==> config.mk <==
export PLATFORM = ihp-sg13g2
export DESIGN_NAME = bf16_mul_arbiter
export DESIGN_NICKNAME = d
export VERILOG_FILES = /design/src/rtl/bf16_arb_pkg.sv /design/src/rtl/bf16_arb_tag_fifo.sv /design/src/rtl/bf16_mul_arbiter.sv
export SDC_FILE = /design/constraint.sdc
export NUM_CORES = 1
export LEC_CHECK = 0
export BUFFER_PORTS_ARGS = -buffer_cell sg13g2_buf_2
export CAP_MARGIN = 10
export CORE_MARGIN = 24
export CORE_UTILIZATION = 55
export CTS_BUF_LIST = sg13g2_buf_2
export CTS_CLUSTER_DIAMETER = 60
export CTS_CLUSTER_SIZE = 6
export DETAILED_ROUTE_END_ITERATION = 6
export PLACE_DENSITY = 0.88
export SLEW_MARGIN = 20
export SYNTH_ARGS = -nofsm -noshare
export SYNTH_HDL_FRONTEND = slang
export SYNTH_HIERARCHICAL = 1
export SYNTH_SLANG_ARGS = --single-unit
export TNS_END_PERCENT = 50
==> constraint.sdc <==
create_clock -name clk -period 3.9 [get_ports clk]
set_clock_uncertainty 0.2 [all_clocks]
set_input_delay 0.78 -clock clk [delete_from_list [all_inputs] [get_ports clk]]
set_output_delay 0.78 -clock clk [all_outputs]
set_load 0.01 [all_outputs]
==> src/rtl/bf16_arb_pkg.sv <==
// ----------------------------------------------------------------------------
// bf16_arb_pkg
// Shared definitions for the BF16 multiplier arbiter:
//   - arb_state_e : arbiter run/drain/halt state encoding
//   - BF16_QNAN, BF16_ONE : common BF16 bit patterns
//   - wrap_add()  : modular index helper for round-robin search
// ----------------------------------------------------------------------------
package bf16_arb_pkg;

  typedef enum logic [1:0] {
    ST_HALT  = 2'd0,
    ST_RUN   = 2'd1,
    ST_DRAIN = 2'd2
  } arb_state_e;

  localparam logic [15:0] BF16_QNAN = 16'h7FC0;
  localparam logic [15:0] BF16_ONE  = 16'h3F80;

  // (base + inc) mod n for base < n and inc <= n; avoids a general divider.
  function automatic int wrap_add(int base, int inc, int n);
    return (base + inc >= n) ? (base + inc - n) : (base + inc);
  endfunction

endpackage

==> src/rtl/bf16_arb_tag_fifo.sv <==
// ----------------------------------------------------------------------------
// bf16_arb_tag_fifo
// Small synchronous FIFO holding the requester ID of every operation that is
// in flight inside the shared multiplier. Show-ahead read: pop_data is the
// head entry whenever the FIFO is not empty.
// Push and pop in the same cycle are accepted at any occupancy, including
// full (the pop frees the slot the push fills).
//
// Ports:
//   clk, rst        clock, asynchronous active-high reset
//   push, push_data write request and ID to store
//   pop             remove head entry (ignored when empty)
//   pop_data        head entry
//   full, empty     occupancy flags
//   count           number of stored entries (0..DEPTH)
// ----------------------------------------------------------------------------
module bf16_arb_tag_fifo #(
  parameter  int W     = 2,
  parameter  int DEPTH = 4,
  localparam int PTR_W = (DEPTH > 1) ? $clog2(DEPTH) : 1,
  localparam int CNT_W = $clog2(DEPTH + 1)
) (
  input  logic             clk,
  input  logic             rst,
  input  logic             push,
  input  logic [W-1:0]     push_data,
  input  logic             pop,
  output logic [W-1:0]     pop_data,
  output logic             full,
  output logic             empty,
  output logic [CNT_W-1:0] count
);

  logic [W-1:0]     mem [DEPTH];
  logic [PTR_W-1:0] wr_ptr;
  logic [PTR_W-1:0] rd_ptr;
  logic             do_push;
  logic             do_pop;

  function automatic logic [PTR_W-1:0] ptr_inc(logic [PTR_W-1:0] p);
    return (p == PTR_W'(DEPTH - 1)) ? '0 : p + 1'b1;
  endfunction

  assign full     = (count == CNT_W'(DEPTH));
  assign empty    = (count == '0);
  assign pop_data = mem[rd_ptr];
  assign do_pop   = pop & ~empty;
  assign do_push  = push & (~full | do_pop);

  // NOTE: sequential state uses non-blocking assignments so every register
  // samples the pre-edge values of the others, independent of statement order.
  always_ff @(posedge clk or posedge rst) begin
    if (rst) begin
      wr_ptr <= '0;
      rd_ptr <= '0;
      count  <= '0;
    end else begin
      if (do_push) wr_ptr <= ptr_inc(wr_ptr);
      if (do_pop)  rd_ptr <= ptr_inc(rd_ptr);
      unique case ({do_push, do_pop})
        2'b10:   count <= count + 1'b1;
        2'b01:   count <= count - 1'b1;
        default: count <= count;
      endcase
    end
  end

  // NOTE: the storage array has no reset; entries are only read after being
  // written, and leaving it unreset lets it map to plain flops or LUT RAM.
  always_ff @(posedge clk) begin
    if (do_push) mem[wr_ptr] <= push_data;
  end

endmodule

==> src/rtl/bf16_mul_arbiter.sv <==
// ----------------------------------------------------------------------------
// bf16_mul_arbiter
// Shares one 3-stage BF16 multiplier between NUM_REQ requesters using
// round-robin arbitration. The winning operand pair is registered into the
// multiplier, the winner's ID travels through a tag FIFO alongside the
// operation, and each result is routed back (in issue order) to the
// requester that issued it. A drain input stops new grants and lets the
// pipeline empty; idle reports the fully halted state.
//
// Optional feature (macro BF16_ARB_PERF_EN): per-requester grant counters
// and a FIFO-full stall counter, clearable with perf_clr.
//
// Ports:
//   clk, rst            clock, asynchronous active-high reset
//   req_valid[N]        per-requester operand valid
//   req_a/req_b[16N]    operands, slice i = [16i+15:16i]
//   req_ready[N]        one-hot grant (combinational, operand-independent)
//   drain               level request to stop accepting new work
//   idle                registered, high only in HALT
//   mul_a/mul_b         operands to multiplier
//   mul_in_valid        multiplier input strobe
//   mul_out_valid       multiplier output strobe
//   mul_result          multiplier result
//   rsp_valid[N]        one-hot registered result strobe
//   rsp_result          registered result
//   rsp_id              ID of current response
//   protocol_err        sticky: multiplier produced a result with no tag
//   perf_clr            (perf) synchronous counter clear
//   perf_grant_cnt      (perf) 32-bit grant counter per requester
//   perf_stall_cnt      (perf) RUN cycles stalled by a full tag FIFO
// ----------------------------------------------------------------------------
module bf16_mul_arbiter
  import bf16_arb_pkg::*;
#(
  parameter int NUM_REQ   = 4,
  parameter int ID_W      = 2,
  parameter int TAG_DEPTH = 4
) (
  input  logic                  clk,
  input  logic                  rst,
  input  logic [NUM_REQ-1:0]    req_valid,
  input  logic [16*NUM_REQ-1:0] req_a,
  input  logic [16*NUM_REQ-1:0] req_b,
  output logic [NUM_REQ-1:0]    req_ready,
  input  logic                  drain,
  output logic                  idle,
  output logic [15:0]           mul_a,
  output logic [15:0]           mul_b,
  output logic                  mul_in_valid,
  input  logic                  mul_out_valid,
  input  logic [15:0]           mul_result,
  output logic [NUM_REQ-1:0]    rsp_valid,
  output logic [15:0]           rsp_result,
  output logic [ID_W-1:0]       rsp_id,
`ifdef BF16_ARB_PERF_EN
  input  logic                  perf_clr,
  output logic [32*NUM_REQ-1:0] perf_grant_cnt,
  output logic [31:0]           perf_stall_cnt,
`endif
  output logic                  protocol_err
);

  localparam int CNT_W = $clog2(TAG_DEPTH + 1);

  arb_state_e         state;
  arb_state_e         state_nxt;
  logic [ID_W-1:0]    rr_ptr;
  logic               gnt_found;
  logic [ID_W-1:0]    gnt_idx;
  logic               can_push;
  logic               handshake;
  logic               fifo_pop;
  logic               fifo_full;
  logic               fifo_empty;
  logic [CNT_W-1:0]   fifo_count;
  logic [ID_W-1:0]    fifo_head;
  logic [NUM_REQ-1:0] rsp_onehot;

  // --------------------------------------------------------------------------
  // Tag FIFO: one entry per operation between issue and multiplier output.
  // --------------------------------------------------------------------------
  bf16_arb_tag_fifo #(
    .W     (ID_W),
    .DEPTH (TAG_DEPTH)
  ) u_tag_fifo (
    .clk       (clk),
    .rst       (rst),
    .push      (handshake),
    .push_data (gnt_idx),
    .pop       (fifo_pop),
    .pop_data  (fifo_head),
    .full      (fifo_full),
    .empty     (fifo_empty),
    .count     (fifo_count)
  );

  assign fifo_pop = mul_out_valid & ~fifo_empty;

  // A full FIFO can still take a push in a cycle where a result pops, which
  // keeps one issue per cycle when TAG_DEPTH equals the round-trip depth.
  assign can_push = ~fifo_full | fifo_pop;

  // --------------------------------------------------------------------------
  // Round-robin search from rr_ptr upward, wrapping. Depends only on
  // req_valid, never on operand data.
  // --------------------------------------------------------------------------
  // NOTE: every variable written in always_comb is given a default first so
  // no path leaves it unassigned, which would otherwise infer a latch.
  always_comb begin
    gnt_found = 1'b0;
    gnt_idx   = '0;
    for (int k = 0; k < NUM_REQ; k++) begin
      if (!gnt_found && req_valid[ID_W'(wrap_add(int'(rr_ptr), k, NUM_REQ))]) begin
        gnt_found = 1'b1;
        gnt_idx   = ID_W'(wrap_add(int'(rr_ptr), k, NUM_REQ));
      end
    end
  end

  assign handshake = (state == ST_RUN) & can_push & gnt_found;

  always_comb begin
    req_ready = '0;
    if (handshake) req_ready[gnt_idx] = 1'b1;
  end

  always_comb begin
    rsp_onehot            = '0;
    rsp_onehot[fifo_head] = 1'b1;
  end

  // --------------------------------------------------------------------------
  // Run/drain/halt sequencing.
  // --------------------------------------------------------------------------
  always_comb begin
    state_nxt = state;
    unique case (state)
      ST_HALT:  if (!drain) state_nxt = ST_RUN;
      ST_RUN:   if (drain)  state_nxt = ST_DRAIN;
      ST_DRAIN: begin
        if (!drain)
          state_nxt = ST_RUN;
        else if (fifo_count == '0 && !mul_in_valid)
          state_nxt = ST_HALT;
      end
      default:  state_nxt = ST_HALT;
    endcase
  end

  // --------------------------------------------------------------------------
  // Issue, response and status registers.
  // --------------------------------------------------------------------------
  always_ff @(posedge clk or posedge rst) begin
    if (rst) begin
      state        <= ST_HALT;
      idle         <= 1'b1;
      rr_ptr       <= '0;
      mul_in_valid <= 1'b0;
      mul_a        <= '0;
      mul_b        <= '0;
      rsp_valid    <= '0;
      rsp_result   <= '0;
      rsp_id       <= '0;
      protocol_err <= 1'b0;
    end else begin
      state        <= state_nxt;
      // idle is registered from the next state so it lines up with HALT.
      idle         <= (state_nxt == ST_HALT);
      mul_in_valid <= handshake;
      if (handshake) begin
        mul_a  <= req_a[{gnt_idx, 4'b0000} +: 16];
        mul_b  <= req_b[{gnt_idx, 4'b0000} +: 16];
        rr_ptr <= ID_W'(wrap_add(int'(gnt_idx), 1, NUM_REQ));
      end
      rsp_valid <= fifo_pop ? rsp_onehot : '0;
      if (fifo_pop) begin
        rsp_result <= mul_result;
        rsp_id     <= fifo_head;
      end
      // A result with no outstanding tag cannot be routed; flag and drop it.
      if (mul_out_valid && fifo_empty) protocol_err <= 1'b1;
    end
  end

`ifdef BF16_ARB_PERF_EN
  // --------------------------------------------------------------------------
  // Performance counters (32-bit, wrapping). Clear has priority.
  // --------------------------------------------------------------------------
  logic stall;

  assign stall = (state == ST_RUN) & (|req_valid) & ~can_push;

  always_ff @(posedge clk or posedge rst) begin
    if (rst) begin
      perf_grant_cnt <= '0;
      perf_stall_cnt <= '0;
    end else if (perf_clr) begin
      perf_grant_cnt <= '0;
      perf_stall_cnt <= '0;
    end else begin
      for (int i = 0; i < NUM_REQ; i++) begin
        if (handshake && gnt_idx == ID_W'(i))
          perf_grant_cnt[32*i +: 32] <= perf_grant_cnt[32*i +: 32] + 32'd1;
      end
      if (stall) perf_stall_cnt <= perf_stall_cnt + 32'd1;
    end
  end
`endif

endmodule

==> ihp-sg13g2_excerpts/config.mk <==
# Excerpt of ihp-sg13g2/config.mk
# The design's config.mk overrides what is set with ?=.
export DONT_USE_CELLS += \
sg13g2_lgcp_1 \
sg13g2_sighold \
sg13g2_slgcp_1 \
sg13g2_dfrbp_2
export IO_PLACER_V ?= Metal2
export IO_PLACER_H ?= Metal3
export CORE_MARGIN ?= 17.5
export PLACE_DENSITY ?= 0.65
export MIN_ROUTING_LAYER    ?= Metal2
export MAX_ROUTING_LAYER    ?= Metal5
==> ihp-sg13g2_excerpts/tech.lef <==
# Excerpt of ihp-sg13g2/lef/sg13g2_tech.lef
LAYER Metal2
  TYPE ROUTING ;
  DIRECTION VERTICAL ;
  PITCH 0.48 ;
  WIDTH 0.20 ;
END Metal2
LAYER Metal3
  TYPE ROUTING ;
  DIRECTION HORIZONTAL ;
  PITCH 0.42 ;
  WIDTH 0.20 ;
END Metal3
LAYER Metal4
  TYPE ROUTING ;
  DIRECTION VERTICAL ;
  PITCH 0.48 ;
  WIDTH 0.20 ;
END Metal4
LAYER Metal5
  TYPE ROUTING ;
  DIRECTION HORIZONTAL ;
  PITCH 0.42 ;
  WIDTH 0.20 ;
END Metal5
# Excerpt of ihp-sg13g2/lef/sg13g2_stdcell.lef
SITE CoreSite
  CLASS CORE ;
  SIZE 0.48 BY 3.78 ;
END CoreSite
==> ihp-sg13g2_excerpts/setRC.tcl <==
# Excerpt of ihp-sg13g2/setRC.tcl
# Resistance in kohm and capacitance in pF, per um of wire. Final timing uses extracted values instead.
set_layer_rc -layer Metal2 -resistance 2.53519E-03 -capacitance 1.69121E-04
set_layer_rc -layer Metal3 -resistance 1.54329E-03 -capacitance 1.82832E-04
set_layer_rc -layer Metal4 -resistance 6.31424E-04 -capacitance 1.66454E-04
set_layer_rc -layer Metal5 -resistance 6.84051E-04 -capacitance 8.57431E-05
set_wire_rc -signal -resistance 2.07259E-03 -capacitance 1.73072E-04
set_wire_rc -clock -resistance 2.48603E-03 -capacitance 1.44812E-04
==> ihp-sg13g2_excerpts/cells.lib <==
/* Excerpt of the cell library that the flow read, with its values unchanged. It holds, for a
   selection of cell families, the type with the most instances after synthesis of run 1. It also
   covers part of the worst setup path after synthesis of run 1. Delay tables are given for some
   arcs of that path, cut to the rows and columns near its slews and loads. Where several tables fit
   an arc's edges, the slowest sets its delay; tables that set no delay on this path are left out.
   Everything else is left out. */
/* ihp-sg13g2/lib/sg13g2_stdcell_typ_1p20V_25C.lib */
library (sg13g2_stdcell_typ_1p20V_25C) {
  delay_model : table_lookup;
  capacitive_load_unit (1,pf);
  leakage_power_unit : "1pW";
  time_unit : "1ns";
  voltage_unit : "1V";
  nom_temperature : 25;
  nom_voltage : 1.2;
  operating_conditions (sg13g2_stdcell_typ_1p20V_25C) {
    process : 1;
    temperature : 25;
    voltage : 1.2;
  }
  lu_table_template (TIMING_DELAY_7x7ds1) {
    variable_1 : input_net_transition;
    variable_2 : total_output_net_capacitance;
  }
  cell (sg13g2_a221oi_1) {
    area : 14.5152;
    cell_leakage_power : 157.856;
    pin (Y) {
      direction : "output";
      function : "!((A1*A2)+(B1*B2)+C1)";
      timing () {
        related_pin : "B2";
        timing_sense : negative_unate;
        timing_type : combinational;
        when : "(A1 * !A2 * B1 * !C1)";
        cell_rise (TIMING_DELAY_7x7ds1) {
          index_1 ("0.0186, 0.0966");
          index_2 ("0.001, 0.0234");
          values ( \
            "0.107336, 0.3069", \
            "0.136267, 0.33759" \
          );
        }
      }
    }
    pin (A1) {
      direction : "input";
      capacitance : 0.00296655;
    }
    pin (A2) {
      direction : "input";
      capacitance : 0.00300247;
    }
    pin (B1) {
      direction : "input";
      capacitance : 0.00292453;
    }
    pin (B2) {
      direction : "input";
      capacitance : 0.00302059;
    }
    pin (C1) {
      direction : "input";
      capacitance : 0.0028559;
    }
  }
  cell (sg13g2_buf_16) {
    area : 45.36;
    pin (X) {
      direction : "output";
      function : "A";
      timing () {
        related_pin : "A";
        timing_sense : positive_unate;
        timing_type : combinational;
        cell_rise (TIMING_DELAY_7x7ds1) {
          index_1 ("0.0186, 0.0966");
          index_2 ("0.001, 0.3744");
          values ( \
            "0.0559696, 0.129942", \
            "0.09361, 0.168776" \
          );
        }
      }
    }
    pin (A) {
      direction : "input";
      capacitance : 0.0170499;
    }
  }
  cell (sg13g2_buf_8) {
    area : 23.5872;
    pin (X) {
      direction : "output";
      function : "A";
      timing () {
        related_pin : "A";
        timing_sense : positive_unate;
        timing_type : combinational;
        cell_rise (TIMING_DELAY_7x7ds1) {
          index_1 ("0.174, 0.3294, 0.6408");
          index_2 ("0.001, 0.1872");
          values ( \
            "0.118276, 0.194256", \
            "0.153844, 0.234287", \
            "0.202884, 0.292883" \
          );
        }
      }
    }
    pin (A) {
      direction : "input";
      capacitance : 0.00856578;
    }
  }
  cell (sg13g2_dfrbpq_1) {
    area : 48.9888;
    cell_leakage_power : 510.516;
    pin (Q) {
      direction : "output";
      function : "IQ";
    }
    pin (CLK) {
      direction : "input";
      capacitance : 0.00276968;
    }
    pin (D) {
      direction : "input";
      capacitance : 0.00141962;
    }
    pin (RESET_B) {
      direction : "input";
      capacitance : 0.00508666;
    }
    ff (IQ,IQN) {
      clear : "RESET_B'";
      clocked_on : "CLK";
      next_state : "D";
    }
  }
  cell (sg13g2_inv_1) {
    area : 5.4432;
    cell_leakage_power : 63.0032;
    pin (Y) {
      direction : "output";
      function : "!(A)";
    }
    pin (A) {
      direction : "input";
      capacitance : 0.00286745;
    }
  }
  cell (sg13g2_mux2_1) {
    area : 18.144;
    cell_leakage_power : 246.339;
    pin (X) {
      direction : "output";
      function : "(!S*A0)+(S*A1)";
    }
    pin (A0) {
      direction : "input";
      capacitance : 0.00278055;
    }
    pin (A1) {
      direction : "input";
      capacitance : 0.00288461;
    }
    pin (S) {
      direction : "input";
      capacitance : 0.00505031;
    }
  }
  cell (sg13g2_nor2_1) {
    area : 7.2576;
    pin (Y) {
      direction : "output";
      function : "!(A+B)";
      timing () {
        related_pin : "A";
        timing_sense : negative_unate;
        timing_type : combinational;
        cell_fall (TIMING_DELAY_7x7ds1) {
          index_1 ("0.0186, 0.0966, 0.174");
          index_2 ("0.001, 0.0234");
          values ( \
            "0.025147, 0.0766595", \
            "0.0514367, 0.123247", \
            "0.0665129, 0.158645" \
          );
        }
      }
    }
    pin (A) {
      direction : "input";
      capacitance : 0.00304068;
    }
    pin (B) {
      direction : "input";
      capacitance : 0.00291906;
    }
  }
  cell (sg13g2_o21ai_1) {
    area : 9.072;
    cell_leakage_power : 126.64;
    pin (Y) {
      direction : "output";
      function : "!((A1+A2)*B1)";
    }
    pin (A1) {
      direction : "input";
      capacitance : 0.00337155;
    }
    pin (A2) {
      direction : "input";
      capacitance : 0.0033406;
    }
    pin (B1) {
      direction : "input";
      capacitance : 0.00320963;
    }
  }
}
Word-level counts from Yosys, hierarchy flattened
Memories as Yosys holds them, arrays and structs flattened. Index checks and enable logic that the tools add are counted.

Flip-flop bits (word level): 68. RAM bits: 8. Output and inout bits: 61. Logic and storage cells: 114. Memories kept: 1.

Add/sub/neg operators: 13. Order comparisons: 13. Equality and inequality tests: 7. Shifts and indexed selects: 2. Mux-type cells: 41. Bitwise gates (word level): 9. Reduce and logical (&&, ||, !) cells: 15.

Memory list: u_tag_fifo.mem (depth 4, bits a word 2, read ports 1, clocked after Yosys merged registers in 0, wr ports 1, line bf16_arb_tag_fifo.sv:34) `logic [W-1:0] mem [DEPTH];`.

Operators by type and width (count): $shiftx A64 B7 Y16 (2); $mux W2 (15); $lt A2 B4 Y1 const B (4); $mux W1 (16); $ge A3 B3 Y1 const B (4); $sub A2 B1 Y2 const B (5); $bmux W1 S2 (4); $eq A2 B2 Y1 const B (4); $mux W4 (2); $logic_and A1 B1 Y1 (7); $add A2 B1 Y3 const B (2); $add A2 B2 Y3 const B (2); $lt A2 B3 Y1 const B (2); $pmux W2 S3 (1); $pmux W3 S2 (1); $and A1 B1 Y1 (5); $add A2 B1 Y2 const B (2); $demux W1 S2 (2); $eq A2 B1 Y1 const B (2); $ge A2 B1 Y1 const B (2); $logic_not A1 Y1 (4); $logic_not A2 Y1 (2); $add A3 B1 Y3 const B (1); $eq A3 B3 Y1 const B (1); other kinds (6) (8).

Logic depth before layout (Yosys ltp)
Gate-level depths: netlist of run 1.

Word-level depth: 20. Gate-level depth with buffers: 12. Depth with buffers taken out: 9.

By module
The synthesis of run 1 kept the hierarchy.

By module, submodules not included: bf16_mul_arbiter (times used 1, cells an instance 373, area each 6606.8 sq um); bf16_arb_tag_fifo (times used 1, cells an instance 70, area each 1440.6 sq um).

Worst setup path after synthesis of run 1
OpenSTA, ideal clock, no wires.

Path type: input to output. From: in req_valid[2]. To: out req_ready[1]. Arrival time: 1.532 ns. Data required time: 2.920 ns. Slack: 1.388 ns. Cell stages on the path: 6. Cells stage by stage: nor2b_1 -> a221oi_1 -> buf_8 -> buf_16 -> nor2_1 -> nor3_1.

Longest elaborated chain between the ends: 18. Elaborated cells between the ends (all ways): 33. Those cells by class: 2 x order compare; 23 x mux; 1 x bitwise; 7 x reduce/logical.

RTL lines: start: declaration (line bf16_mul_arbiter.sv:41) `input logic [NUM_REQ-1:0] req_valid,`; $bmux W1 S2 (line bf16_mul_arbiter.sv:113) `if (!gnt_found && req_valid[ID_W'(wrap_add(int'(rr_ptr), k, NUM_REQ))]) begin`; $mux W1 (implied by the code) (2 in a row) (line bf16_mul_arbiter.sv:113); $mux W1 (line bf16_mul_arbiter.sv:113); $logic_not A1 Y1 (line bf16_mul_arbiter.sv:113); $logic_and A1 B1 Y1 (line bf16_mul_arbiter.sv:113); $mux W1 (line bf16_mul_arbiter.sv:113); $logic_not A1 Y1 (line bf16_mul_arbiter.sv:113); $logic_and A1 B1 Y1 (line bf16_mul_arbiter.sv:113); [... 2 more ...]; $logic_and A1 B1 Y1 (line bf16_mul_arbiter.sv:113); $mux W2 (*) (line bf16_mul_arbiter.sv:113); via gnt_idx[1] (line bf16_mul_arbiter.sv:69) `logic [ID_W-1:0] gnt_idx;`; $lt A2 B3 Y1 (implied by the code) or $ge A2 B1 Y1 (tied branches) (line bf16_mul_arbiter.sv:124) `if (handshake) req_ready[gnt_idx] = 1'b1;`; $logic_and A1 B1 Y1 (implied by the code) (line bf16_mul_arbiter.sv:124); $mux W1 (implied by the code) (line bf16_mul_arbiter.sv:124); $demux W1 S2 (*) (line bf16_mul_arbiter.sv:124); $mux W4 (*) (line bf16_mul_arbiter.sv:124); end: declaration (line bf16_mul_arbiter.sv:44) `output logic [NUM_REQ-1:0] req_ready,`.

Mark *: on every way through the listed nets, which the timed path passes. The rest lies on a longest branch. The select of a mux whose other input is x is not followed.

Worst setup path after layout of run 1
From: in req_valid[2]. To: out req_ready[3].

Longest elaborated chain between the ends: 18. Elaborated cells between the ends (all ways): 33. Those cells by class: 2 x order compare; 23 x mux; 1 x bitwise; 7 x reduce/logical.

RTL lines (line): $bmux W1 S2 (bf16_mul_arbiter.sv:113); $mux W1 (implied by the code) (2 in a row) (bf16_mul_arbiter.sv:113); $mux W1 (bf16_mul_arbiter.sv:113); $logic_not A1 Y1 (bf16_mul_arbiter.sv:113); $logic_and A1 B1 Y1 (bf16_mul_arbiter.sv:113); $mux W1 (bf16_mul_arbiter.sv:113); $logic_not A1 Y1 (bf16_mul_arbiter.sv:113); $logic_and A1 B1 Y1 (bf16_mul_arbiter.sv:113); $mux W1 (bf16_mul_arbiter.sv:113); $logic_not A1 Y1 (bf16_mul_arbiter.sv:113); $logic_and A1 B1 Y1 (bf16_mul_arbiter.sv:113); $mux W2 (bf16_mul_arbiter.sv:113); $lt A2 B3 Y1 (implied by the code) or $ge A2 B1 Y1 (tied branches) (bf16_mul_arbiter.sv:124); $logic_and A1 B1 Y1 (implied by the code) (bf16_mul_arbiter.sv:124); $mux W1 (implied by the code) (bf16_mul_arbiter.sv:124); $demux W1 S2 (bf16_mul_arbiter.sv:124); $mux W4 (*) (bf16_mul_arbiter.sv:124).

Mark *: on every way between the ends. The rest lies on a longest branch, timed or not. The select of a mux whose other input is x is not followed.

Use of the excerpt's cells after synthesis of run 1
Cells by type: dfrbpq_1 (count 76, area of all instances 3723.1 sq um); o21ai_1 (count 58, area of all instances 526.2 sq um); mux2_1 (count 56, area of all instances 1016.1 sq um); inv_1 (count 49, area of all instances 266.7 sq um); a221oi_1 (count 35, area of all instances 508.0 sq um); nor2_1 (count 15, area of all instances 108.9 sq um); buf_8 (count 7, area of all instances 165.1 sq um); buf_16 (count 4, area of all instances 181.4 sq um); other types (27) (count 143, area of all instances 1551.8 sq um); all cells (count 443, area of all instances 8047.4 sq um).

Cell delays on the worst setup path before layout of run 1
OpenSTA, ideal clock, no wires.

Path type: input to output. Arrival at the input port: 0.7800 ns.

Arc by arc: nor2b_1 (arc B_N->Y, transitions fall->fall, slew at the input 0.0000 ns, load 0.0030 pF, arc delay 0.0557 ns, arrival at the output 0.8357 ns); a221oi_1 (arc B2->Y, transitions fall->rise, slew at the input 0.0232 ns, load 0.0137 pF, arc delay 0.2219 ns, arrival at the output 1.0576 ns); buf_8 (arc A->X, transitions rise->rise, slew at the input 0.2373 ns, load 0.0829 pF, arc delay 0.1670 ns, arrival at the output 1.2245 ns); buf_16 (arc A->X, transitions rise->rise, slew at the input 0.0614 ns, load 0.0337 pF, arc delay 0.0832 ns, arrival at the output 1.3077 ns); nor2_1 (arc A->Y, transitions rise->fall, slew at the input 0.0243 ns, load 0.0143 pF, arc delay 0.0585 ns, arrival at the output 1.3662 ns); nor3_1 (arc B->Y, transitions fall->rise, slew at the input 0.0614 ns, load 0.0100 pF, arc delay 0.1658 ns, arrival at the output 1.5321 ns).

Arrival time: 1.5321 ns. Data required time: 2.9200 ns. Slack: 1.3879 ns.

==> results_dict.tcl, run 1 <==
set metrics [dict create \
    status "finished with violations" \
    violations "max-fanout violations" \
    reg2reg_from "rr_ptr[1]" \
    wl_metal3_um 8690 \
    p_leak_uw 0.318 \
    start_util 0.568 \
    wire_per_inst_um 31.5 \
    relSlewSlack 0.771 \
    fmax_ghz 0.348 \
    min_to "rsp_id[1]" \
    grt_start_max_net_pins 17 \
    cts_resized 0 \
    r2r_cells 10 \
    drt_wl_total_um 22200 \
    layout_min_cycle_time_ns 2.88 \
    n_fill_cell 700 \
    cp.depth 7 \
    reg2reg_slack_ns 1.63 \
    ys_seq_area_frac 0.463 \
    nWellTaps 0 \
    postCtsSetupRepairBufs 0 \
    end_kind "primary output" \
    ff_latch_area_um2 3720 \
    yosys.cell_types.count 35 \
    hold_viol 0 \
    cp.arrival_ns 1.90 \
    routed.top_layer "Metal5" \
    ir_worst_vdd_mv 4.55 \
    synth_seq_cells 76 \
    die_w_um 169 \
    ant_nets 0 \
    clock_sinks 76 \
    first_global_vias 4370 \
    ios 213 \
    syn_area_um2 8050 \
    cpMaxStageDelayCell "a221oi_1" \
    holdCritStartpoint "rsp_id[1]" \
    cts-root-buf "buf_2" \
    yosysWarnings 4 \
    crit_required_ns 2.92 \
    crit_buf_inv 4 \
    num_antenna_cells 0 \
    path_class "in2out" \
    path_clk_slew_ns 0.06 \
    route.metal4.wl_um 879 \
    nets 855 \
    syn_avg_cell_area_um2 18.2 \
    placed_area_um2 9890 \
    crit_chain "buf_2, inv_1, o21ai_1, a221oi_1, inv_1, nor4_1, buf_2" \
    cpPeakStageDelay_ns 0.48 \
    worstMarginPinSlew_ns 0.575 \
    drt-pass1-iter-count 4 \
    area_growth_pct 25.1 \
    max_cap_viol_count 0 \
    dieArea_um2 28600 \
    syn_inst 443 \
    worstHoldPathType "reg2reg" \
    hpwl_um 18700 \
    placementRows 31 \
    r2r-end "mul_b[0]" \
    p_per_area_nw_per_um2 302 \
    fin_area_um2 10100 \
    cts_hold_buf 0 \
    gr-usage-all-layers 0.102 \
    wl_metal2_um 12600 \
    core_area_um2 14200 \
    antenna_found_initial 0 \
    drc 0 \
    finalWeightedCongestion 0.604 \
    multi_input_area_um2 3490 \
    h-tree-depth 4 \
    die-height_um 169 \
    globalRouteOverflowTotal 0 \
    io_buffers 212 \
    clock_path_buffers 2 \
    drt_iter0_markers 295 \
    fin_crit_sh 0.737 \
    finalSetupTns_ns 0 \
    cts_tree "built" \
    hold_depth 2 \
    critPathLaunchType "input port" \
    rsz0062_at_grt "false" \
    viasPerCell 6.41 \
    num_vias 4518 \
    synth_flop_cell "dfrbpq_1" \
    cts_buffers 17 \
    crit_family "compound AO/OA/AOI/OAI gates" \
    fanout_violations 1 \
    setup_viol 0 \
    drv_slew 0 \
    path_max_fanout 6 \
    grt_pass1_wl_um 32400 \
    drive_gt1_frac 0.338 \
    clk_latency_ns 0.32 \
]
## layer usage
layer,global-route usage,up-vias
Metal5,0,-
Metal4,0.00189,8
Metal3,0.139,180
Metal2,0.282,2139
Metal1,-,2191
## sequential cells by signal (all words and copies together) (netlist names), 2 cells and up
register,cells
mul_a,16
rsp_id,2
u_tag_fifo/rd_ptr,2
u_tag_fifo/count,3
rsp_result,16
u_tag_fifo/wr_ptr,2
state,2
u_tag_fifo/mem,8
rsp_valid,4
rr_ptr,2
mul_b,16
## Yosys cell counts (2+ instances only)
cell	n	area [µm²]
dfrbpq_1	76	3720
o21ai_1	58	526
mux2_1	56	1020
inv_1	49	267
a221oi_1	35	508
a22oi_1	35	380
nand3b_1	16	203
buf_1	15	109
nor2_1	15	109
a21oi_1	11	99.8
buf_2	9	81.6
buf_8	7	165
nand2_1	6	43.5
nor2b_1	6	54.4
nand2b_1	5	45.4
nor3_1	5	45.4
and2_1	4	36.3
and4_1	4	58.1
buf_16	4	181
nand2b_2	3	43.5
nor4_1	3	32.7
xnor2_1	3	43.5
a21o_1	2	25.4
inv_2	2	14.5
mux4_1	2	76.2
nor3_2	2	32.7
xor2_1	2	29.0
## stage by stage
stage | cells | setup WS, ns | total power, µW | utilization | hold slack [ns]
5_1_grt | 705 | 0.920 | 3200 | 0.710 | 0.110
3_3_place_gp | 684 | 1.12 | 2730 | 0.698 | 0.0748
6_report | 705 | 1.02 | 3040 | 0.710 | 0.0928
2_1_floorplan | 450 | 1.39 | 2400 | - | 0.0688
3_5_place_dp | 684 | 1.07 | 2790 | 0.698 | 0.0774
4_1_cts | 705 | 1.06 | 3040 | 0.710 | 0.0973
## cell families (layout without fill, tap and decap cells)
| logic type | count (synthesis) | count (layout) | synth area share |
|---|---|---|---|
| AOI/OAI and AO/OA | 142 | 142 | 0.193 |
| buffers and inverters | 87 | 342 | 0.103 |
| DFF | 76 | 76 | 0.463 |
| and+or+nand+nor | 73 | 73 | 0.0927 |
| muxes | 59 | 59 | 0.138 |
| xor gates and xnor gates | 5 | 5 | 0.00902 |
| other | 1 | 8 | 0.000902 |
## how the worst max path moves through the flow
stage | startpoint | slack, ns | end
after CTS | req_valid[2] | 1.06 | req_ready[3]
final | req_valid[2] | 1.02 | req_ready[3]
after floorplan | req_valid[2] | 1.39 | req_ready[1]
after global routing | req_valid[2] | 0.92 | req_ready[3]
after global placement | req_valid[2] | 1.12 | req_ready[3]
after detailed placement | req_valid[2] | 1.07 | req_ready[3]
## cell usage in the layout (no fill, tap or decap), types with 2 or more instances in the layout
cell / instances
nand3b_1: 16
o21ai_1: 58
dfrbpq_1: 76
buf_1: 58
and4_1: 4
tiehi: 8
inv_2: 2
nand2_1: 6
a22oi_1: 35
nor3_1: 5
buf_2: 229
nand2b_2: 3
nand2b_1: 5
inv_1: 53
a221oi_1: 35
nor2b_1: 6
nor3_2: 2
nor2_1: 15
and2_1: 4
xor2_1: 2
mux2_1: 56
xnor2_1: 3
nor4_1: 3
mux4_1: 2
a21oi_1: 11
a21o_1: 2
## where the power goes
part / switching [µW] / internal, µW
clock: 177 / 88.0
combinational: 580 / 560
sequential: 131 / 1500
## worst reg2reg max path: cells and delay by family, from the launching register on
kind | cells | stage delay, ns
DFF | 1 | 0.26
buffers and inverters | 5 | 0.92
and+or+nand+nor | 1 | 0.07
AOI/OAI and AO/OA | 3 | 0.59
muxes | 1 | 0.13
## final cells by class
type / count / share of cell area
flip-flops and latches: 76 / 0.370
multi-input cells: 279 / 0.346
repair buffers: 270 / 0.233
inverters: 51 / 0.0279
clock buffers: 17 / 0.0153
tie cells: 8 / 0.00577
clock inverters: 4 / 0.00216
Power figures use the tool's default switching activity.
==> inputs of run 2 (changes only) <==
--- a/config.mk
+++ b/config.mk
@@ -8,12 +8,12 @@
 export BUFFER_PORTS_ARGS = -buffer_cell sg13g2_buf_2
 export CAP_MARGIN = 10
 export CORE_MARGIN = 24
-export CORE_UTILIZATION = 55
+export CORE_UTILIZATION = 46
 export CTS_BUF_LIST = sg13g2_buf_2
 export CTS_CLUSTER_DIAMETER = 60
 export CTS_CLUSTER_SIZE = 6
 export DETAILED_ROUTE_END_ITERATION = 6
-export PLACE_DENSITY = 0.88
+export PLACE_DENSITY = 0.78
 export SLEW_MARGIN = 20
 export SYNTH_ARGS = -nofsm -noshare
 export SYNTH_HDL_FRONTEND = slang
==> constraint.sdc (replaced) <==
create_clock -name clk -period 2.6 [get_ports clk]
set_clock_uncertainty 0.2 [all_clocks]
set_input_delay 0.52 -clock clk [delete_from_list [all_inputs] [get_ports clk]]
set_output_delay 0.52 -clock clk [all_outputs]
set_load 0.01 [all_outputs]
==> run 2 against run 1 <==
The flow still finishes with violations (max-fanout violations). Register-to-register slack got worse by 1.0 ns. Combinational power increased by 51%. First-iteration DRC count decreased by 7.1%. Wire length increased by 2.0%. Die area increased by 14%. Critical path depth unchanged. Hold slack improved by 0.014 ns. Core utilization decreased by 11 points. Sequential share of layout area decreased by 0.30 points. Via count decreased by 0.95%. Worst setup slack got worse by 0.73 ns.
==> results_dict.tcl, run 2 (synthesis results as in run 1) <==
set metrics [dict create \
    status "finished with violations" \
    violations "max-fanout violations" \
    ant_nets 0 \
    fmax_ghz 0.434 \
    final_cell_mix "buf_2 (231), dfrbpq_1 (76), buf_1 (66)" \
    relSlewSlack 0.865 \
    n_fill_cell 932 \
    crit_required_ns 1.88 \
    io_buffers 212 \
    drt-pass1-iter-count 4 \
    drv_slew 0 \
    nets 865 \
    clock_path_buffers 2 \
    die_w_um 180 \
    layout_min_cycle_time_ns 2.30 \
    ir_worst_vdd_mv 7.62 \
    antenna_found_initial 0 \
    clock_sinks 76 \
    drt_wl_total_um 22700 \
    grt_start_max_net_pins 17 \
    finalWeightedCongestion 0.604 \
    viasPerCell 6.26 \
    postCtsSetupRepairBufs 0 \
    mostFrequentLayoutCell "buf_2" \
    cts_tree "built" \
    cts_hold_buf 0 \
    globalRouteOverflowTotal 0 \
    cts_resized 0 \
    num_antenna_cells 0 \
    cp.arrival_ns 1.58 \
    hold_viol 0 \
    final_util 0.598 \
    critPathLaunchType "flop" \
    gr-usage-all-layers 0.0923 \
    finalSetupTns_ns 0 \
    path_class "reg2out" \
    placementRows 34 \
    first_global_vias 4639 \
    max_cap_viol_count 0 \
    drc 0 \
    start_util 0.474 \
    crit_start "u_tag_fifo/count[2]" \
    multi_input_area_um2 3490 \
    p_leak_uw 0.483 \
    hpwl_um 19200 \
    cts_buffers 17 \
    clk_latency_ns 0.34 \
    h-tree-depth 4 \
    ff_latch_area_um2 3720 \
    die-height_um 180 \
    end_kind "primary output" \
    worstHoldPathType "reg2reg" \
    drt_iter0_markers 274 \
    setup_viol 0 \
    worstMarginPinSlew_ns 0.339 \
    fin_crit_sh 0.885 \
    holdCritStartpoint "rsp_id[1]" \
    reg_top3 "mul_a x16, mul_b x16, rsp_result x16" \
    path_max_fanout 7 \
    drive_gt1_frac 0.337 \
    core_area_um2 17000 \
    grt_pass1_wl_um 33700 \
    cts-root-buf "buf_2" \
    fanout_violations 1 \
    p_per_area_nw_per_um2 450 \
    reg2reg_from "u_tag_fifo/count[2]" \
    ios 213 \
    rsz0062_at_grt "false" \
    num_vias 4475 \
    nWellTaps 0 \
    path_clk_slew_ns 0.06 \
    dieArea_um2 32500 \
    area_growth_pct 26.1 \
    wire_per_inst_um 31.7 \
]
## run 2: final cells by class
| cell class | count | area share |
|---|---|---|
| Inverter | 51 | 0.0277 |
| Timing Repair Buffer | 280 | 0.238 |
| Clock buffer | 17 | 0.0152 |
| Clock inverter | 4 | 0.00215 |
| Sequential cell | 76 | 0.367 |
| Tie cell | 8 | 0.00572 |
| Multi-Input combinational cell | 279 | 0.344 |
## run 2: report_power, final
| group | internal (µW) | switching, µW |
|---|---|---|
| Sequential | 2260 | 197 |
| Clock | 132 | 257 |
| Combinational | 849 | 875 |
## run 2: worst paths after layout
check	end	slack, ns	cells past startpoint
hold reg to reg	rsp_id[1]	0.11	2
hold / removal	rsp_id[1]	0.11	2
min in group asynchronous	mul_in_valid	0.32	2
setup / recovery	req_ready[2]	0.30	7
max in group asynchronous	mul_b[7]	1.32	4
setup reg to reg	u_tag_fifo/mem[0][1]	0.60	9
## run 2: routing by layer
| metal | wire length [µm] | GRT usage | vias to the layer above | share of wire |
|---|---|---|---|---|
| Metal1 | - | - | 2216 | - |
| Metal2 | 11700 | 0.237 | 2074 | 0.52 |
| Metal3 | 9730 | 0.140 | 183 | 0.43 |
| Metal4 | 1190 | 0.00378 | 2 | 0.052 |
| Metal5 | 0 | 0 | - | 0 |
## run 2: critical path: stages, from the launching register on
cell and delay, ns:
dfrbpq_1 0.27, nor3_1 0.12, nand2b_2 0.19, a22oi_1 0.13, nand2b_2 0.15, inv_1 0.17, and2_1 0.14, buf_2 0.09
## run 2: through the flow
step                hold WS (ns)  worst slack (ns)  area, µm²  power (µW)  std cells
floorplan                 0.0688             0.602       8100        3600        450
global placement          0.0749             0.396       9970        4140        694
detailed placement        0.0878             0.353       9970        4210        694
CTS                       0.0996             0.138      10100        4590        715
global route              0.0593            0.0632      10100        4830        715
finish                     0.107             0.298      10100        4570        715
==> inputs of run 3 (changes only) <==
--- a/config.mk
+++ b/config.mk
@@ -5,18 +5,17 @@
 export SDC_FILE = /design/constraint.sdc
 export NUM_CORES = 1
 export LEC_CHECK = 0
-export BUFFER_PORTS_ARGS = -buffer_cell sg13g2_buf_2
+export BUFFER_PORTS_ARGS = -buffer_cell sg13g2_buf_4
 export CAP_MARGIN = 10
 export CORE_MARGIN = 24
-export CORE_UTILIZATION = 46
+export CORE_UTILIZATION = 44
 export CTS_BUF_LIST = sg13g2_buf_2
 export CTS_CLUSTER_DIAMETER = 60
 export CTS_CLUSTER_SIZE = 6
 export DETAILED_ROUTE_END_ITERATION = 6
-export PLACE_DENSITY = 0.78
+export PLACE_DENSITY = 0.77
 export SLEW_MARGIN = 20
 export SYNTH_ARGS = -nofsm -noshare
 export SYNTH_HDL_FRONTEND = slang
-export SYNTH_HIERARCHICAL = 1
 export SYNTH_SLANG_ARGS = --single-unit
 export TNS_END_PERCENT = 50
==> run 3 against run 2 <==
Critical endpoint is now req_ready[3]. Final cell count decreased by 25%. Flip-flop and latch count unchanged. Hold slack got worse by 0.012 ns. The run still ends with max-fanout violations unresolved. Combinational power increased by 15%. Critical path type is now in2out.
==> results_dict.tcl, run 3 <==
set metrics [dict create \
    yosysMostFrequentCell "dfrbpq_1" \
    p_leak_uw 0.440 \
    nets 684 \
    hpwl_um 16100 \
    final_cell_mix "buf_4 (213), dfrbpq_1 (76), mux2_1 (52)" \
    syn_avg_cell_area_um2 26.3 \
    cts_resized 0 \
    mostFrequentLayoutCell "buf_4" \
    synthTopCellsByCount "dfrbpq_1 (76), mux2_1 (52), mux4_1 (34)" \
    reg_top3 "mul_a x16, mul_b x16, rsp_result x16" \
    critPathLaunchType "input port" \
    p_int_uw 3710 \
    reg2reg_slack_ns 0.75 \
    antenna_found_initial 0 \
    drive_gt1_frac 0.451 \
    synthTopCellsByArea "dfrbpq_1 (52%), mux4_1 (18%), mux2_1 (13%)" \
    clock_power_share 0.077 \
    syn_area_um2 7150 \
    placed_area_um2 10300 \
    path_clk_slew_ns 0.06 \
    grt_pass1_wl_um 26900 \
    fin_crit_sh 0.832 \
    worstMarginPinSlew_ns 0.324 \
    area_growth_pct 45.8 \
    finalSetupTns_ns 0 \
    relSlewSlack 0.871 \
    ir_worst_vdd_mv 4.74 \
    synth_seq_cells 76 \
    syn_inst 272 \
    metal4_usage 0 \
    hold_viol 0 \
    dieArea_um2 30800 \
    worstHoldPathType "reg2reg" \
    use_metal2 0.171 \
    grt_start_max_net_pins 17 \
    synth_flop_cell "dfrbpq_1" \
    layout_min_cycle_time_ns 2.16 \
    cts_buffers 17 \
    p_sw_uw 1150 \
    drv_slew 0 \
    clock_sinks 76 \
    num_antenna_cells 0 \
    crit_required_ns 1.88 \
    placementRows 33 \
    ys_seq_area_frac 0.521 \
    clk_latency_ns 0.32 \
    globalRouteOverflowTotal 0 \
    fmax_ghz 0.462 \
    ios 213 \
    drt-pass1-iter-count 4 \
    yosysWarnings 1 \
    wire_per_inst_um 34.7 \
    grt.busiest_layer "Metal2" \
    fin_area_um2 10400 \
    power_frac_seq 0.516 \
    clock_path_buffers 2 \
    setup_viol 0 \
    rsz0062_at_grt "false" \
    pre_cts_slack_ns 0.369 \
    grt_util_metal3 0.157 \
    violations "max-fanout violations" \
    combinationalPowerShare 0.407 \
    cts_hold_buf 0 \
    die-height_um 175 \
    path_class "in2out" \
    num_vias 2916 \
    cts_tree "built" \
    drt_iter0_markers 84 \
    start_util 0.451 \
    drc 0 \
    fanout_violations 1 \
    drt_wl_total_um 18500 \
    max_cap_viol_count 0 \
    nWellTaps 0 \
    viasPerCell 5.46 \
    layout_setup_ws_ns 0.437 \
    gr-usage-all-layers 0.0818 \
    status "finished with violations" \
    ant_nets 0 \
    first_global_vias 3466 \
    postCtsSetupRepairBufs 0 \
    cp.arrival_ns 1.44 \
    swShare 0.237 \
    path_max_fanout 7 \
    synth_top_area_frac 0.521 \
    core_area_um2 15900 \
    finalWeightedCongestion 0.623 \
    h-tree-depth 4 \
    end_kind "primary output" \
    synth.largest_area_cell "dfrbpq_1" \
    p_per_area_nw_per_um2 466 \
    io_buffers 212 \
    cts-root-buf "buf_2" \
    die_w_um 175 \
    yosys.cell_types.count 31 \
]
## run 3: cell types whose count changed in the layout (fill, tap and decap cells not counted), moves of 7 or more
cell | before | now
a221oi_1 | 35 | 1
a22oi_1 | 35 | 2
buf_1 | 66 | 34
buf_2 | 231 | 19
buf_4 | 0 | 213
inv_1 | 53 | 19
mux4_1 | 2 | 34
nand3b_1 | 16 | 1
nor2_1 | 15 | 8
o21ai_1 | 58 | 14
## run 3: final timing paths
path	depth (start not counted)	to	start
max reg2reg	8	mul_a[10]	rr_ptr[0]
max in group asynchronous	4	rsp_result[14]	rst
min reg2reg	1	state[0]	state[1]
min	1	state[0]	state[1]
min in group asynchronous	2	mul_b[10]	rst
max	7	req_ready[3]	req_valid[0]
## run 3: layer usage
layer   vias to the layer above  routed length, µm
Metal2                     1293               8410
Metal1                     1609                  -
Metal3                       14              10000
Metal4                        0                 64
Metal5                        -                  0
## run 3: through the flow
step | power [µW] | util | hold WS (ns) | cells
finish | 4860 | 0.657 | 0.0949 | 534
global route | 5100 | 0.657 | 0.0793 | 534
detailed placement | 4540 | 0.646 | 0.0824 | 513
floorplan | 3750 | - | 0.0560 | 279
global placement | 4500 | 0.646 | 0.0710 | 513
CTS | 4910 | 0.657 | 0.101 | 534
## run 3: critical path, cell delays in order
cell and delay [ns]:
buf_4 0.07, nor2b_2 0.09, or2_1 0.10, a22oi_1 0.27, inv_1 0.13, nor3_1 0.13
buf_4 0.14
## run 3: power groups by stage
stage / sequential (µW) / clock [µW] / combinational [µW]
global placement: 2530 / 0 / 1970
detailed placement: 2530 / 0 / 2010
global route: 2560 / 427 / 2120
floorplan: 2560 / 0 / 1190
CTS: 2510 / 391 / 2010
finish: 2510 / 372 / 1980
## run 3: cell type report
| type | count | area, µm² |
|---|---|---|
| Clock buffer | 17 | 154 |
| Fill cell | 712 | 5440 |
| Tie cell | 8 | 58.1 |
| Clock inverter | 4 | 21.8 |
| Sequential cell | 76 | 3720 |
| Inverter | 16 | 92.5 |
| Timing Repair Buffer | 250 | 3380 |
| Multi-Input combinational cell | 163 | 3000 |
## run 3: kinds of logic (layout without fill, tap and decap cells)
kind of cell / count (synthesis) / after routing / synth area share
AO/OA/AOI/OAI: 24 / 24 / 0.0317
XOR/XNOR: 6 / 6 / 0.0122
buffers and inverters: 32 / 287 / 0.0591
flip-flops: 76 / 76 / 0.521
multiplexers: 86 / 86 / 0.313
other: 1 / 8 / 0.00101
AND/OR/NAND/NOR: 47 / 47 / 0.0622
